$ cat src/rtl/fft_ctrl_pkg.sv
// Shared types and helpers for the radix-2 FFT butterfly sequencer.
// bfly_addr is a width-generic reference for butterfly addressing.
package fft_ctrl_pkg;

  localparam int STAGE_W   = 4;
  localparam int MAX_LOG2N = 10;

  typedef enum logic [2:0] {
    ST_IDLE,
    ST_ISSUE,
    ST_WAIT,
    ST_WRITE,
    ST_RELEASE,
    ST_DONE
  } state_e;

  typedef struct packed {
    logic [MAX_LOG2N-1:0] addr_a;
    logic [MAX_LOG2N-1:0] addr_b;
    logic [MAX_LOG2N-2:0] tw_idx;
  } bfly_t;

  // Addresses are computed at the widest legal size; callers keep the low bits.
  function automatic bfly_t bfly_addr(input int unsigned          log2n,
                                      input logic [STAGE_W-1:0]   stage,
                                      input logic [MAX_LOG2N-2:0] b);
    bfly_t                r;
    logic [MAX_LOG2N-1:0] b_w;
    logic [MAX_LOG2N-1:0] half;
    logic [MAX_LOG2N-1:0] j;
    logic [MAX_LOG2N-1:0] tw_w;
    b_w      = {1'b0, b};
    half     = MAX_LOG2N'(1) << stage;
    j        = b_w & (half - MAX_LOG2N'(1));
    r.addr_a = ((b_w >> stage) << (stage + STAGE_W'(1))) | j;
    r.addr_b = r.addr_a + half;
    tw_w     = j << (log2n - 1 - 32'(stage));
    r.tw_idx = tw_w[MAX_LOG2N-2:0];
    return r;
  endfunction

endpackage

$ cat src/rtl/fft_addr_gen.sv
// Registered operand-address and twiddle-index generator for one butterfly.
// Loads on entry to ISSUE and holds until the next load or clear.
module fft_addr_gen
  import fft_ctrl_pkg::*;
#(
  parameter int LOG2N = 3
) (
  input  logic               clk,
  input  logic               rst_n,
  input  logic               clear_i,
  input  logic               load_i,
  input  logic [STAGE_W-1:0] stage_i,
  input  logic [LOG2N-2:0]   b_i,
  output logic [LOG2N-1:0]   addr_a_o,
  output logic [LOG2N-1:0]   addr_b_o,
  output logic [LOG2N-2:0]   tw_idx_o
);

  logic [LOG2N-1:0] b_w;
  logic [LOG2N-1:0] half;
  logic [LOG2N-1:0] j;
  logic [LOG2N-1:0] addr_a_d;
  logic [LOG2N-1:0] addr_b_d;
  logic [LOG2N-2:0] tw_idx_d;

  // j < half <= N/2, so its top bit is always clear and tw_idx never overflows.
  always_comb begin
    b_w      = {1'b0, b_i};
    half     = LOG2N'(1) << stage_i;
    j        = b_w & (half - LOG2N'(1));
    addr_a_d = ((b_w >> stage_i) << (stage_i + STAGE_W'(1))) | j;
    addr_b_d = addr_a_d + half;
    tw_idx_d = j[LOG2N-2:0] << (STAGE_W'(LOG2N - 1) - stage_i);
  end

  always_ff @(posedge clk or negedge rst_n) begin
    if (!rst_n) begin
      addr_a_o <= '0;
      addr_b_o <= '0;
      tw_idx_o <= '0;
    end else if (clear_i) begin
      addr_a_o <= '0;
      addr_b_o <= '0;
      tw_idx_o <= '0;
    end else if (load_i) begin
      addr_a_o <= addr_a_d;
      addr_b_o <= addr_b_d;
      tw_idx_o <= tw_idx_d;
    end
  end

endmodule

$ cat src/rtl/fft_butterfly_sequencer.sv
// Stage/butterfly sequencer for an in-place radix-2 DIT FFT; drives the
// twiddle multiplier handshake and one write-back strobe per butterfly.
module fft_butterfly_sequencer
  import fft_ctrl_pkg::*;
#(
  parameter int LOG2N   = 3,
  parameter int TIMEOUT = 15
) (
  input  logic               clk,
  input  logic               rst_n,
  input  logic               start,
  output logic               busy,
  output logic               done,
  output logic               err,
  output logic               mul_en,
  input  logic               mul_ready,
  output logic               mul_cycle_finish,
  output logic [LOG2N-1:0]   addr_a,
  output logic [LOG2N-1:0]   addr_b,
  output logic [LOG2N-2:0]   tw_idx,
  output logic [STAGE_W-1:0] stage,
  output logic               wr_en
);

  localparam int                 BW         = LOG2N - 1;
  localparam int                 TMO_W      = $clog2(TIMEOUT + 1);
  localparam logic [TMO_W-1:0]   TMO_LAST   = TMO_W'(TIMEOUT - 1);
  localparam logic [STAGE_W-1:0] STAGE_LAST = STAGE_W'(LOG2N - 1);
  localparam logic [BW-1:0]      B_LAST     = {BW{1'b1}};

  state_e             state_q, state_d;
  logic [STAGE_W-1:0] stage_q, stage_d;
  logic [BW-1:0]      b_q, b_d;
  logic [TMO_W-1:0]   tmo_q, tmo_d;
  logic               err_q, err_d;

  always_comb begin
    // NOTE: every next-state variable gets a default first, so no path leaves one unassigned and no latch is inferred.
    state_d = state_q;
    stage_d = stage_q;
    b_d     = b_q;
    tmo_d   = tmo_q;
    err_d   = err_q;
    case (state_q)
      ST_IDLE: begin
        if (start) begin
          state_d = ST_ISSUE;
          err_d   = 1'b0;
          stage_d = '0;
          b_d     = '0;
        end
      end
      ST_ISSUE: begin
        state_d = ST_WAIT;
        tmo_d   = '0;
      end
      ST_WAIT: begin
        if (mul_ready) begin
          state_d = ST_WRITE;
        end else if (tmo_q == TMO_LAST) begin
          err_d   = 1'b1;
          state_d = ST_DONE;
        end else begin
          tmo_d = tmo_q + TMO_W'(1);
        end
      end
      ST_WRITE: begin
        state_d = ST_RELEASE;
        tmo_d   = '0;
      end
      ST_RELEASE: begin
        // mul_ready low means the multiplier has returned to idle.
        if (!mul_ready) begin
          if (b_q != B_LAST) begin
            b_d     = b_q + BW'(1);
            state_d = ST_ISSUE;
          end else if (stage_q != STAGE_LAST) begin
            b_d     = '0;
            stage_d = stage_q + STAGE_W'(1);
            state_d = ST_ISSUE;
          end else begin
            b_d     = '0;
            stage_d = '0;
            state_d = ST_DONE;
          end
        end else if (tmo_q == TMO_LAST) begin
          err_d   = 1'b1;
          state_d = ST_DONE;
        end else begin
          tmo_d = tmo_q + TMO_W'(1);
        end
      end
      ST_DONE: begin
        state_d = ST_IDLE;
        stage_d = '0;
        b_d     = '0;
      end
      default: state_d = ST_IDLE;
    endcase
  end

  always_ff @(posedge clk or negedge rst_n) begin
    if (!rst_n) begin
      state_q <= ST_IDLE;
      stage_q <= '0;
      b_q     <= '0;
      tmo_q   <= '0;
      err_q   <= 1'b0;
    end else begin
      // NOTE: non-blocking assignments so every flop samples pre-edge values together.
      state_q <= state_d;
      stage_q <= stage_d;
      b_q     <= b_d;
      tmo_q   <= tmo_d;
      err_q   <= err_d;
    end
  end

  // Fed with next-state counters so the registered addresses line up with ISSUE.
  fft_addr_gen #(
    .LOG2N(LOG2N)
  ) u_addr_gen (
    .clk      (clk),
    .rst_n    (rst_n),
    .clear_i  (state_d == ST_IDLE),
    .load_i   (state_d == ST_ISSUE),
    .stage_i  (stage_d),
    .b_i      (b_d),
    .addr_a_o (addr_a),
    .addr_b_o (addr_b),
    .tw_idx_o (tw_idx)
  );

  assign busy             = (state_q != ST_IDLE);
  assign done             = (state_q == ST_DONE);
  assign mul_en           = (state_q == ST_ISSUE);
  assign mul_cycle_finish = (state_q == ST_WRITE);
  assign wr_en            = (state_q == ST_WRITE);
  assign err              = err_q;
  assign stage            = stage_q;

endmodule

$ cat config.mk
export PLATFORM = asap7
export DESIGN_NAME = fft_butterfly_sequencer
export DESIGN_NICKNAME = d
export VERILOG_FILES = /design/src/rtl/fft_ctrl_pkg.sv /design/src/rtl/fft_addr_gen.sv /design/src/rtl/fft_butterfly_sequencer.sv
export SDC_FILE = /design/constraint.sdc
export NUM_CORES = 1
export LEC_CHECK = 0
export BUFFER_PORTS_ARGS = -buffer_cell BUFx3_ASAP7_75t_R
export CORE_MARGIN = 1
export CORE_UTILIZATION = 25
export CORNER = BC
export CTS_BUF_LIST = BUFx2_ASAP7_75t_R BUFx4_ASAP7_75t_R BUFx8_ASAP7_75t_R
export DETAILED_ROUTE_END_ITERATION = 8
export GPL_TIMING_DRIVEN = 0
export HOLD_SLACK_MARGIN = 8.0
export PLACE_DENSITY_LB_ADDON = 0.05
export SLEW_MARGIN = 10
export SYNTH_ARGS = -nofsm -noshare
export SYNTH_HDL_FRONTEND = slang
export SYNTH_SLANG_ARGS = --single-unit
$ cat constraint.sdc
# times in ps, capacitances in fF
create_clock -name clk -period 222 [get_ports clk]
set_input_delay 33.3 -clock clk [delete_from_list [all_inputs] [get_ports clk]]
set_output_delay 33.3 -clock clk [all_outputs]
set_load 1 [all_outputs]
$ cat asap7_excerpts/config.mk
# Some lines of asap7/config.mk
# A value set with ?= is a default, which the design's own settings replace.
export DONT_USE_CELLS          = *x1p*_ASAP7* *xp*_ASAP7*
export DONT_USE_CELLS          += SDF* ICG*
export MIN_ROUTING_LAYER       ?= M2
export MIN_CLK_ROUTING_LAYER   ?= M4
export MAX_ROUTING_LAYER       ?= M7
$ cat asap7_excerpts/tech.lef
# Some lines of asap7/lef/asap7_tech_1x_201209.lef
LAYER M2
  TYPE ROUTING ;
  DIRECTION HORIZONTAL ;
  WIDTH 0.018 ;
  PITCH 0.045 0.036 ;
END M2
LAYER M3
  TYPE ROUTING ;
  DIRECTION VERTICAL ;
  PITCH 0.036 ;
  WIDTH 0.018 ;
END M3
LAYER M4
  TYPE ROUTING ;
  DIRECTION HORIZONTAL ;
  PITCH 0.048 ;
  WIDTH 0.024 ;
END M4
LAYER M5
  TYPE ROUTING ;
  DIRECTION VERTICAL ;
  PITCH 0.048 ;
  WIDTH 0.024 ;
END M5
LAYER M6
  TYPE ROUTING ;
  DIRECTION HORIZONTAL ;
  PITCH 0.064 ;
  WIDTH 0.032 ;
END M6
LAYER M7
  TYPE ROUTING ;
  DIRECTION VERTICAL ;
  PITCH 0.064 ;
  WIDTH 0.032 ;
  TYPE ROUTING ;
  DIRECTION VERTICAL ;
END M7
# Some lines of asap7/lef/asap7sc7p5t_28_R_1x_220121a.lef
SITE asap7sc7p5t
  CLASS CORE ;
  SIZE 0.054 BY 0.270 ;
END asap7sc7p5t
$ cat asap7_excerpts/setRC.tcl
# Some lines of asap7/setRC.tcl
# kohm/um and fF/um, for estimates until the routed wires are extracted.
set_layer_rc -layer M2 -resistance 4.62311E-02 -capacitance 1.84542E-01
set_layer_rc -layer M3 -resistance 3.63251E-02 -capacitance 1.53955E-01
set_layer_rc -layer M4 -resistance 2.03083E-02 -capacitance 1.89434E-01
set_layer_rc -layer M5 -resistance 1.93005E-02 -capacitance 1.71593E-01
set_layer_rc -layer M6 -resistance 1.18619E-02 -capacitance 1.76146E-01
set_layer_rc -layer M7 -resistance 1.25311E-02 -capacitance 1.47030E-01
set_wire_rc -signal -resistance 3.23151E-02 -capacitance 1.73323E-01
set_wire_rc -clock -resistance 5.13971E-02 -capacitance 1.44549E-01
$ cat asap7_excerpts/cells.lib
/* An excerpt, not the whole library; the values are those that the flow read. Cells: for some kinds
   of gate, the type with the most instances after synthesis of the first run. Some cells of the
   worst setup path after layout of the first run are included. Some of that path's arcs have their
   delay table, in full. Where several tables fit an arc's edges, the slowest sets its delay; tables
   that set no delay on this path are left out. All files have the units and conditions of the
   first. Other cells, attributes and tables are omitted. */
/* asap7/lib/NLDM/asap7sc7p5t_AO_RVT_FF_nldm_211120.lib.gz */
library (asap7sc7p5t_AO_RVT_FF_nldm_211120) {
  delay_model : table_lookup;
  capacitive_load_unit (1,ff);
  leakage_power_unit : "1pW";
  time_unit : "1ps";
  voltage_unit : "1V";
  input_threshold_pct_fall : 50;
  input_threshold_pct_rise : 50;
  nom_temperature : 0;
  nom_voltage : 0.77;
  output_threshold_pct_fall : 50;
  output_threshold_pct_rise : 50;
  slew_lower_threshold_pct_fall : 10;
  slew_lower_threshold_pct_rise : 10;
  slew_upper_threshold_pct_fall : 90;
  slew_upper_threshold_pct_rise : 90;
  operating_conditions (PVT_0P77V_0C) {
    process : 1;
    temperature : 0;
    voltage : 0.77;
  }
  cell (AO21x1_ASAP7_75t_R) {
    area : 0.08748;
    leakage_power () {
      value : 82.0151;
    }
    pin (Y) {
      direction : output;
      function : "(A1 * A2) + (B)";
    }
    pin (A1) {
      direction : input;
      capacitance : 0.620008;
      rise_capacitance : 0.620008;
      fall_capacitance : 0.611597;
    }
    pin (A2) {
      direction : input;
      capacitance : 0.634173;
      rise_capacitance : 0.634173;
      fall_capacitance : 0.634001;
    }
    pin (B) {
      direction : input;
      capacitance : 0.634463;
      rise_capacitance : 0.626818;
      fall_capacitance : 0.634463;
    }
  }
}
/* asap7/lib/NLDM/asap7sc7p5t_INVBUF_RVT_FF_nldm_220122.lib.gz */
library (asap7sc7p5t_INVBUF_RVT_FF_nldm_211120) {
  cell (INVx1_ASAP7_75t_R) {
    area : 0.04374;
    leakage_power () {
      value : 32.6162;
    }
    pin (Y) {
      direction : output;
      function : "!A";
    }
    pin (A) {
      direction : input;
      capacitance : 0.683716;
      rise_capacitance : 0.683678;
      fall_capacitance : 0.683716;
    }
  }
}
/* asap7/lib/NLDM/asap7sc7p5t_OA_RVT_FF_nldm_211120.lib.gz */
library (asap7sc7p5t_OA_RVT_FF_nldm_211120) {
  lu_table_template (delay_template_7x7_x1) {
    variable_1 : input_net_transition;
    variable_2 : total_output_net_capacitance;
  }
  cell (OA211x2_ASAP7_75t_R) {
    area : 0.11664;
    pin (Y) {
      direction : output;
      function : "(A1 * B * C) + (A2 * B * C)";
      timing () {
        related_pin : "B";
        timing_sense : positive_unate;
        timing_type : combinational;
        when : "(A1 * A2 * C)";
        cell_fall (delay_template_7x7_x1) {
          index_1 ("5, 10, 20, 40, 80, 160, 320");
          index_2 ("1.44, 2.88, 5.76, 11.52, 23.04, 46.08, 92.16");
          values ( \
            "25.5709, 28.4498, 33.0229, 40.6906, 54.6497, 81.6411, 135.344", \
            "27.1545, 30.0301, 34.6137, 42.2793, 56.2518, 83.2508, 136.919", \
            "30.2822, 33.1619, 37.7473, 45.4664, 59.4371, 86.4662, 140.152", \
            "37.2423, 40.0897, 44.6696, 52.339, 66.1468, 93.1346, 146.809", \
            "48.6831, 51.7503, 56.5542, 64.3494, 78.3568, 105.297, 158.872", \
            "65.2794, 68.6959, 73.9071, 82.1731, 96.3258, 123.216, 176.919", \
            "90.0987, 93.9446, 99.7867, 108.586, 123.282, 150.49, 204.032" \
          );
        }
      }
    }
    pin (A1) {
      direction : input;
      capacitance : 0.541166;
      rise_capacitance : 0.536639;
      fall_capacitance : 0.541166;
    }
    pin (A2) {
      direction : input;
      capacitance : 0.570419;
      rise_capacitance : 0.570067;
      fall_capacitance : 0.570419;
    }
    pin (B) {
      direction : input;
      capacitance : 0.437017;
      rise_capacitance : 0.437017;
      fall_capacitance : 0.430291;
    }
    pin (C) {
      direction : input;
      capacitance : 0.447261;
      rise_capacitance : 0.447261;
      fall_capacitance : 0.439142;
    }
  }
  cell (OA21x2_ASAP7_75t_R) {
    area : 0.10206;
    leakage_power () {
      value : 118.393;
    }
    pin (Y) {
      direction : output;
      function : "(A1 * B) + (A2 * B)";
    }
    pin (A1) {
      direction : input;
      capacitance : 0.618357;
      rise_capacitance : 0.61012;
      fall_capacitance : 0.618357;
    }
    pin (A2) {
      direction : input;
      capacitance : 0.64849;
      rise_capacitance : 0.64849;
      fall_capacitance : 0.648421;
    }
    pin (B) {
      direction : input;
      capacitance : 0.636321;
      rise_capacitance : 0.636321;
      fall_capacitance : 0.629252;
    }
  }
}
/* asap7/lib/NLDM/asap7sc7p5t_SIMPLE_RVT_FF_nldm_211120.lib.gz */
library (asap7sc7p5t_SIMPLE_RVT_FF_nldm_250407) {
  lu_table_template (delay_template_7x7) {
    variable_1 : input_net_transition;
    variable_2 : total_output_net_capacitance;
  }
  cell (NOR2x1_ASAP7_75t_R) {
    area : 0.08748;
    cell_leakage_power : 45.8729;
    leakage_power () {
      value : 45.8729;
    }
    pin (Y) {
      direction : output;
      function : "(!A * !B)";
    }
    pin (A) {
      direction : input;
      capacitance : 1.08944;
      rise_capacitance : 1.05275;
      fall_capacitance : 1.08944;
    }
    pin (B) {
      direction : input;
      capacitance : 1.10419;
      rise_capacitance : 1.10419;
      fall_capacitance : 1.10223;
    }
  }
  cell (OR5x1_ASAP7_75t_R) {
    area : 0.11664;
    pin (Y) {
      direction : output;
      function : "(A) + (B) + (C) + (D) + (E)";
      timing () {
        related_pin : "E";
        timing_sense : positive_unate;
        timing_type : combinational;
        cell_fall (delay_template_7x7) {
          index_1 ("5, 10, 20, 40, 80, 160, 320");
          index_2 ("0.72, 1.44, 2.88, 5.76, 11.52, 23.04, 46.08");
          values ( \
            "31.5083, 34.6834, 39.835, 48.3359, 63.0679, 90.3514, 143.77", \
            "32.3439, 35.5111, 40.6736, 49.1681, 63.9006, 91.1815, 144.6", \
            "33.7983, 36.968, 42.1233, 50.6051, 65.3382, 92.6386, 146.06", \
            "36.176, 39.3605, 44.5211, 53.0345, 67.7755, 95.0875, 148.482", \
            "39.1863, 42.4702, 47.7857, 56.4203, 71.3412, 98.781, 152.188", \
            "43.464, 46.8916, 52.3713, 61.2829, 76.4368, 104.05, 157.606", \
            "50.9656, 54.6716, 60.5459, 69.905, 85.5438, 113.487, 167.243" \
          );
        }
      }
    }
    pin (A) {
      direction : input;
      capacitance : 0.56734;
      rise_capacitance : 0.56734;
      fall_capacitance : 0.565436;
    }
    pin (B) {
      direction : input;
      capacitance : 0.522478;
      rise_capacitance : 0.511084;
      fall_capacitance : 0.522478;
    }
    pin (C) {
      direction : input;
      capacitance : 0.520474;
      rise_capacitance : 0.508527;
      fall_capacitance : 0.520474;
    }
    pin (D) {
      direction : input;
      capacitance : 0.52088;
      rise_capacitance : 0.508005;
      fall_capacitance : 0.52088;
    }
    pin (E) {
      direction : input;
      capacitance : 0.561649;
      rise_capacitance : 0.547954;
      fall_capacitance : 0.561649;
    }
  }
}
/* asap7/lib/NLDM/asap7sc7p5t_SEQ_RVT_FF_nldm_220123.lib */
library (asap7sc7p5t_SEQ_RVT_FF_nldm_220123) {
  lu_table_template (delay_template_7x7) {
    variable_1 : input_net_transition;
    variable_2 : total_output_net_capacitance;
  }
  cell (DFFASRHQNx1_ASAP7_75t_R) {
    area : 0.37908;
    leakage_power () {
      value : 190.671;
    }
    pin (QN) {
      direction : output;
      function : "IQN";
      timing () {
        related_pin : "CLK";
        timing_sense : non_unate;
        timing_type : rising_edge;
        cell_fall (delay_template_7x7) {
          index_1 ("5, 10, 20, 40, 80, 160, 320");
          index_2 ("0.72, 1.44, 2.88, 5.76, 11.52, 23.04, 46.08");
          values ( \
            "36.5224, 40.4407, 46.7566, 56.3899, 71.9257, 99.6584, 153.253", \
            "38.0546, 41.9779, 48.2945, 57.9249, 73.4601, 101.169, 154.744", \
            "40.8568, 44.7739, 51.0991, 60.73, 76.2625, 103.966, 157.508", \
            "45.0069, 48.9207, 55.2367, 64.8754, 80.4174, 108.155, 161.747", \
            "50.5199, 54.4289, 60.7485, 70.3828, 85.9414, 113.695, 167.257", \
            "57.7569, 61.6462, 67.9493, 77.5765, 93.1119, 120.851, 174.49", \
            "66.8251, 70.6945, 76.9778, 86.5942, 102.135, 129.85, 183.41" \
          );
        }
      }
    }
    pin (CLK) {
      direction : input;
      capacitance : 0.503152;
      rise_capacitance : 0.503152;
      fall_capacitance : 0.502958;
    }
    pin (D) {
      direction : input;
      capacitance : 0.623429;
      rise_capacitance : 0.623429;
      fall_capacitance : 0.620511;
    }
    pin (RESETN) {
      direction : input;
      capacitance : 0.802909;
      rise_capacitance : 0.802909;
      fall_capacitance : 0.800303;
    }
    pin (SETN) {
      direction : input;
      capacitance : 1.16446;
      rise_capacitance : 1.16211;
      fall_capacitance : 1.16446;
    }
    ff (IQN,IQNN) {
      clear : "!SETN";
      clocked_on : "CLK";
      next_state : "!D";
      preset : "!RESETN";
    }
  }
}
* Use of the excerpt's cells after synthesis of the first run
Instances and area:
- INVx1 | count 28, area of all instances 1.225 um^2
- DFFASRHQNx1 | count 22, area of all instances 8.340 um^2
- AO21x1 | count 18, area of all instances 1.575 um^2
- NOR2x1 | count 10, area of all instances 0.875 um^2
- OA21x2 | count 9, area of all instances 0.919 um^2
- OA211x2 | count 4, area of all instances 0.467 um^2
- OR5x1 | count 2, area of all instances 0.233 um^2
- other types (23) | count 75, area of all instances 7.961 um^2
- total | count 168, area of all instances 21.593 um^2

* Worst setup path after layout of the first run, arc by arc
With extracted wires. A load is pins plus wire; the timer also models wire resistance, so a delay can differ from the table's value at that load.
Start of the path: path type reg-to-reg, launch clock arrival 35.6 ps
Arcs:
- DFFASRHQNx1 | arc CLK -> QN, transitions rise -> fall, input wire delay 0.0 ps, slew at the input 29.6 ps, load 2.49 fF, arc delay 51.2 ps, arrival at the output 86.8 ps
- BUFx3 | arc A -> Y, transitions fall -> fall, input wire delay 0.3 ps, slew at the input 25.4 ps, load 1.72 fF, arc delay 18.4 ps, arrival at the output 105.4 ps
- OR5x1 | arc E -> Y, transitions fall -> fall, input wire delay 0.2 ps, slew at the input 7.0 ps, load 2.11 fF, arc delay 37.4 ps, arrival at the output 143.0 ps
- OR3x1 | arc A -> Y, transitions fall -> fall, input wire delay 0.1 ps, slew at the input 19.2 ps, load 0.58 fF, arc delay 21.3 ps, arrival at the output 164.5 ps
- OA211x2 | arc B -> Y, transitions fall -> fall, input wire delay 0.1 ps, slew at the input 7.8 ps, load 4.95 fF, arc delay 32.4 ps, arrival at the output 196.9 ps
- OR3x1 | arc C -> Y, transitions fall -> fall, input wire delay 0.3 ps, slew at the input 20.7 ps, load 1.70 fF, arc delay 25.7 ps, arrival at the output 222.9 ps
- BUFx3 | arc A -> Y, transitions fall -> fall, input wire delay 0.2 ps, slew at the input 14.3 ps, load 1.18 fF, arc delay 14.8 ps, arrival at the output 237.9 ps
- OAI22x1 | arc B1 -> Y, transitions fall -> rise, input wire delay 0.1 ps, slew at the input 5.6 ps, load 0.79 fF, arc delay 9.4 ps, arrival at the output 247.3 ps
End of the path: data arrival time 247.4 ps, required time 245.2 ps, slack -2.3 ps

==> results of run 1 <==
[what timing repair did]
item | 4_1_cts | 5_1_grt
hold buffers | 3 | 0
endpoints found under the hold margin | 22 | 0
gates resized for setup | 12 | 11
pin swaps | 11 | 11
endpoints found under the setup margin | 9 | 8
cloned | 0 | 1
setup buffers | 21 | 5
[worst min-delay path, delay by kind of cell]
family / cells / cell delay, ps
buffers and inverters: 2 / 18
AOI/OAI and AO/OA: 1 / 17
[state kept, by name, indices dropped and copies added (netlist names)]
register             count
err                      1
u_addr_gen.addr_a_o      3
u_addr_gen.addr_b_o      3
u_addr_gen.tw_idx_o      2
stage                    4
tmo_q                    4
b_q                      2
state_q                  3
[power by group through the flow]
| stage | Combinational [mW] | Clock, mW | Sequential (mW) |
|---|---|---|---|
| floorplan | 0.369 | 0 | 0.175 |
| global placement | 0.447 | 0 | 0.178 |
| detailed placement | 0.447 | 0 | 0.178 |
| CTS | 0.544 | 0.0754 | 0.168 |
| global route | 0.606 | 0.0801 | 0.167 |
| finish | 0.582 | 0.0703 | 0.165 |
[placed cells by master, fill, tap and decap left out, types with 3 or more instances in the layout]
cell,n
OAI22x1,7
OA211x2,4
AND3x1,9
NAND2x1,6
OR4x1,3
OR2x2,6
BUFx3,44
DFFASRHQNx1,22
AND2x2,7
OA21x2,9
BUFx2,10
BUFx6f,6
AND4x1,3
NAND2x2,3
NOR2x1,9
OR3x1,5
TIEHIx1,22
AO21x1,17
INVx1,24
OAI21x1,3
AOI21x1,3
[cells in the mapped netlist (3+ instances only)]
library cell and number:
NAND2x1 8, OR4x1 3, OA21x2 9, AND2x2 7, OR3x1 6, INVx1 28
AOI21x1 3, AO21x1 18, OAI22x1 7, NOR2x1 10, DFFASRHQNx1 22, AND3x1 9
BUFx2 6, OA211x2 4, OAI21x1 3, AND4x1 3, OR2x2 6
[worst paths after layout]
| path | to | slack, ps | depth (start not counted) |
|---|---|---|---|
| max in group asynchronous | b_q[0]$_DFF_PN0_ | 163 | 4 |
| min in group asynchronous | state_q[1]$_DFF_PN0_ | 18 | 3 |
| worst min-delay path | err$_DFFE_PN0P_ | 17 | 3 |
| worst max-delay path | u_addr_gen.tw_idx_o[0]$_DFFE_PN0P_ | -2 | 7 |
| worst min register to register | u_addr_gen.addr_a_o[1]$_DFFE_PN0P_ | 39 | 1 |
| worst max register to register | u_addr_gen.tw_idx_o[0]$_DFFE_PN0P_ | -2 | 7 |
[cells by family after synthesis]
family	Yosys count	share of synthesized area
AOI/OAI and AO/OA	49	0.255
and+or+nand+nor	57	0.247
xor gates and xnor gates	2	0.0149
other	1	0.00203
buffers and inverters	37	0.0945
DFF	22	0.386
[through the flow]
step	TNS (ps)	cell area [um^2]
2_1_floorplan	-18.1	22.6
3_3_place_gp	-149	26.4
3_5_place_dp	-151	26.4
4_1_cts	-15.1	29.0
5_1_grt	-19.7	29.9
6_report	-3.03	29.9
[layer usage]
metal | share of wire | vias to the layer above
M7 | 0 | -
M6 | 0 | 0
M5 | 0.030 | 0
M4 | 0.051 | 20
M3 | 0.53 | 74
M2 | 0.38 | 987
M1 | - | 693
[final cells by class]
cell class	instances	area, um^2
buffer	8	0.860
clock buffer	3	0.219
clock inverter	1	0.0729
fill	446	54.9
inverter	28	1.33
multi-input combinational	108	11.5
sequential	22	8.34
tap	68	1.98
tie	22	0.962
timing repair buffer	51	4.61
==> summary.md, run 1 <==
| Metric | Value |
|---|---|
| Status | finished, violations left |
| Failing checks | negative setup slack |
| Final Util | 0.352 |
| Core Area | about 85 um^2 |
| Worst setup margin | -2.26 ps |
| Vias | between 1500 and 2000 |
| DRT Pass-1 Iters | 2 |
| Reg-to-Reg Start | b_q[1]$_DFF_PN0_ |
| Overall Power | 0.818 mW |
| CP max stage delay | 51 ps |
| Critical Path AT | 247 ps |
| Routability cong. | 0.536 |
| Max FO, Critical Path | 5 |
| Grt M2 use | 0.105 |
| Worst skew pair latency | 36 ps |
| Clock buffer depth | 2 |
| Number of global-route vias before repair | 1634 |
| Fin. max-slew vios | 0 |
| Dominant cells by area after synthesis | DFFASRHQNx1 (39%), AO21x1 (7.3%), INVx1 (5.7%) |
| TritonCTS clock tree | built |
| Worst hold slack | around 17 ps |
| Antenna viol nets, final | 0 |
| Crit path buf inv count | 2 |
| F_max | 4460 MHz |
| Starting DRT DRC Count | 14 |
| Post-Syn Area per Cell | 0.129 um^2 |
| Final period util | 1.01 |
| Via-to-Cell Ratio | around 5.7 |
| Crit path required time | 245 ps |
| Final #Nets | 248 |
| Sequential-to-total area share from yosys stat | 0.386 |
| Critical Path Slowest Stage Cell | DFFASRHQNx1 |
| Flop pwr share | 0.202 |
| Gr usage total | 0.0499 |
| # setup viols final | 3 |
| Syn Std Cell Area | 21.6 um^2 |
| N_diodes | 0 |
| DP Wirelength | 350 um |
| Gate family responsible for the most delay along the worst path | simple AND/OR/NAND/NOR gates |
| Synth Warn # | 1 |
| Worst hold start | start |
| Comb power frac | 0.712 |
| Hold WC Path Type | in -> reg |
| Busiest grt layer | M3 |
| Final hold vios | 0 |
| Count of unique library cells instantiated by Yosys | 30 |
| Cts bufs inserted | 3 |
| CTS sink count | 22 |
| Clock power frac | 0.086 |
| Die Height | between 10 and 15 um |
| DR DRC count | 0 |
| Max-slew headroom | 0.845 |
| Post-layout min period | approximately 220 ps |
| GR Layer Usage M3 | 0.108 |
| Htree depth | 1 |
| Drt wl/cell | between 1.5 and 2 um |
| First-pass GRT wire length | between 700 and 800 um |
| Routed wire length | 505 um |
| Power Internal | approximately 0.45 mW |
| M4 usage | 0.0113 |
| Placed Cells | 278 |
| Congestion Overflow GR | 0 |
| M4 WL post-DR | 26 um |
| Flops & latches, synth | 22 |
| Slew @ Worst Pin | 49.5 ps |
| Switching Share | 0.448 |
| # port buffers | 21 |
| Setup WS pre-CTS | -25.2 ps |
| Pwr dens | 27400 nW/um^2 |
| Top Ports | 22 |
| Cells after synthesis | 168 |
| Critical path endpoint category | flip-flop |
| Overall die width | between 10 and 15 um |
| Most used DFF post-synth | DFFASRHQNx1 |
| Cell taking the most area after synthesis | DFFASRHQNx1 |
| Clk slew on worst S/H paths | approximately 30 ps |
| Max IR drop VDD | 5.18 mV |
| Worst Skew | between 3 and 4 ps |
| Largest net degree at the start of global routing | 20 |
| # Max-Cap Violations | 0 |
| Cell-by-cell trace of the critical path | BUFx3, OR5x1, OR3x1, OA211x2, OR3x1, BUFx3, OAI22x1 |
| Leakage | around 18 nW |
| Type of the worst setup path | reg -> reg |
| Starting density of the core | 0.255 |
| Die ar. | 128 um^2 |
| Routed wl M3 | 270 um |
| Critical path launch point type | flip-flop |
| Worst Setup SP | b_q[1]$_DFF_PN0_ |
| CTS Root Cell | BUFx2 |
| Syn-to-layout area delta | 38.4% |
| Non-filler cells, final | 311 |
| RSZ-0062 raised after global routing | yes |
| Async SR Flop Fraction | 1.00 |
| DRT M2 WL | 194 um |
| Synth top area share | 0.386 |
| # rows | 34 |
| Share of layout cells above drive strength 1 | 0.424 |
| Switch Pwr | 0.366 mW |
No activity file was read; power rests on OpenSTA's default activity.
==> run 2, diff against run 1 <==
- CORE_UTILIZATION: 25 -> 35
==> run 2 against run 1 <==
  * Fmax fell by 0.65%
  * Largest power group unchanged
  * Clock skew rose by 0.22 ps
  * Register-to-register slack barely moved
  * The flow still finishes with violations (negative setup slack)
  * Cell count fell by 8.0%
  * Hold slack got worse by 1.5 ps
  * Routed wire length fell by 12%
  * Largest cell class unchanged
  * Highest routed layer unchanged
  * Combinational power fell by 14%
==> summary.md, run 2 (synthesis results as in run 1) <==
| Metric | Value |
|---|---|
| Die ar. | a little under 100 um^2 |
| Starting DRT DRC Count | 33 |
| M4 usage | 0.0171 |
| Grt M2 use | 0.138 |
| Antenna viol nets, final | 0 |
| Max FO, Critical Path | 6 |
| Max IR drop VDD | 5.51 mV |
| Cts bufs inserted | 3 |
| TritonCTS clock tree | built |
| Clk slew on worst S/H paths | slightly below 30 ps |
| Drt wl/cell | 1.56 um |
| Failing checks | negative setup slack |
| Gr usage total | 0.0580 |
| Routed wire length | 446 um |
| Core Area | 58.8 um^2 |
| RSZ-0062 raised after global routing | yes |
| Fin. max-slew vios | 0 |
| N_diodes | 0 |
| Final hold vios | 0 |
| Non-filler cells, final | around 290 |
| Critical Path AT | 249 ps |
| F_max | 4430 MHz |
| Type of the worst setup path | reg -> reg |
| Syn-to-layout area delta | 30.0% |
| Final period util | 1.02 |
| DP Wirelength | 326 um |
| Max-slew headroom | 0.832 |
| First-pass GRT wire length | between 700 and 800 um |
| # Max-Cap Violations | 0 |
| DR DRC count | 0 |
| Top Ports | 22 |
| Worst Skew | 3.41 ps |
| DRT Pass-1 Iters | 2 |
| # setup viols final | 4 |
| Number of global-route vias before repair | between 1500 and 2000 |
| Final #Nets | about 240 |
| Placed Cells | ~270 |
| Leading cell type in the layout, fill and taps excluded | BUFx3 |
| Die Height | 9.85 um |
| Congestion Overflow GR | 0 |
| Pwr dens | 27000 nW/um^2 |
| Overall die width | roughly 9.9 um |
| Busiest grt layer | M2 |
| Most frequent cells in the layout | BUFx3 (36), INVx1 (25), DFFASRHQNx1 (22), TIEHIx1 (22), AO21x1 (17) |
| Hold WC Path Type | in -> reg |
| Largest net degree at the start of global routing | 22 |
| Status | finished, violations left |
| Leakage | 15.8 nW |
| Slew @ Worst Pin | 53.7 ps |
| Htree depth | 1 |
| Share of layout cells above drive strength 1 | 0.374 |
| Starting density of the core | 0.367 |
| Crit path required time | around 250 ps |
| CTS Root Cell | BUFx2 |
| Critical path launch point type | flip-flop |
| Fin Setup TNS | -9.29 ps |
| Post-layout min period | 226 ps |
| # port buffers | 21 |
| Vias | 1730 |
| Via-to-Cell Ratio | ~6.0 |
| Critical path endpoint category | flip-flop |
| CTS sink count | 22 |
| Clock buffer depth | 2 |
| # rows | 28 |
| Worst setup margin | -3.72 ps |
| Routability cong. | 0.529 |
| Worst skew pair latency | 37 ps |
| GR Layer Usage M3 | 0.111 |
## run 2: final timing paths
check | start | end | slack (ps) | depth (start not counted)
max reg2reg | state_q[0]$_DFF_PN0_ | u_addr_gen.addr_b_o[2]$_DFFE_PN0P_ | -4 | 8
min | start | err$_DFFE_PN0P_ | 15 | 3
min reg2reg | u_addr_gen.tw_idx_o[0]$_DFFE_PN0P_ | u_addr_gen.tw_idx_o[0]$_DFFE_PN0P_ | 39 | 1
max | state_q[0]$_DFF_PN0_ | u_addr_gen.addr_b_o[2]$_DFFE_PN0P_ | -4 | 8
max in group asynchronous | rst_n | stage[1]$_DFF_PN0_ | 167 | 4
min in group asynchronous | rst_n | b_q[0]$_DFF_PN0_ | 18 | 3
## run 2: critical path, cell delays in order, from the launching register on
cell and delay, ps:
DFFASRHQNx1 46, BUFx6f 15, NAND2x2 6, OR5x1 37
OR3x1 22, OA211x2 33, OR3x1 26, OA21x2 15
OAI22x1 10
## run 2: cell type report
type / count / area, um^2
fill: 344 / 30.7
multi-input combinational: 108 / 11.3
sequential: 22 / 8.34
timing repair buffer: 38 / 3.34
tap: 56 / 1.63
inverter: 28 / 1.28
tie: 22 / 0.962
buffer: 8 / 0.831
clock buffer: 4 / 0.394
## run 2: timing repair
action	4_1_cts	5_1_grt
setup buffers	10	4
hold buffers	3	0
endpoints found under the setup margin	8	10
endpoints found under the hold margin	22	0
pin swaps	5	5
resized for setup	8	3
## run 2: metal layers
layer / vias to the layer above / routed length, um
M1: 668 / -
M2: 966 / 190
M3: 83 / 210
M4: 13 / 34
M5: 0 / 11
M6: 0 / 0
M7: - / 0
## run 2: stage by stage
stage                     hold slack (ps)  utilization  area, um^2  worst slack, ps  power (mW)
after floorplan                      16.4            -        22.6            -10.9       0.545
after global placement               38.0        0.443        26.1            -22.7       0.620
after detailed placement             38.2        0.443        26.1            -23.8       0.622
after CTS                            14.7        0.471        27.7            -7.60       0.760
after global routing                 14.5        0.478        28.1            -10.7       0.789
final                                15.5        0.478        28.1            -3.72       0.759
## run 2: power breakdown
part	switching, mW	internal, mW	leakage (nW)
combinational	0.264	0.236	13.3
clock	0.0496	0.0388	0.283
sequential	0.0270	0.144	2.25
total	0.341	0.419	15.8
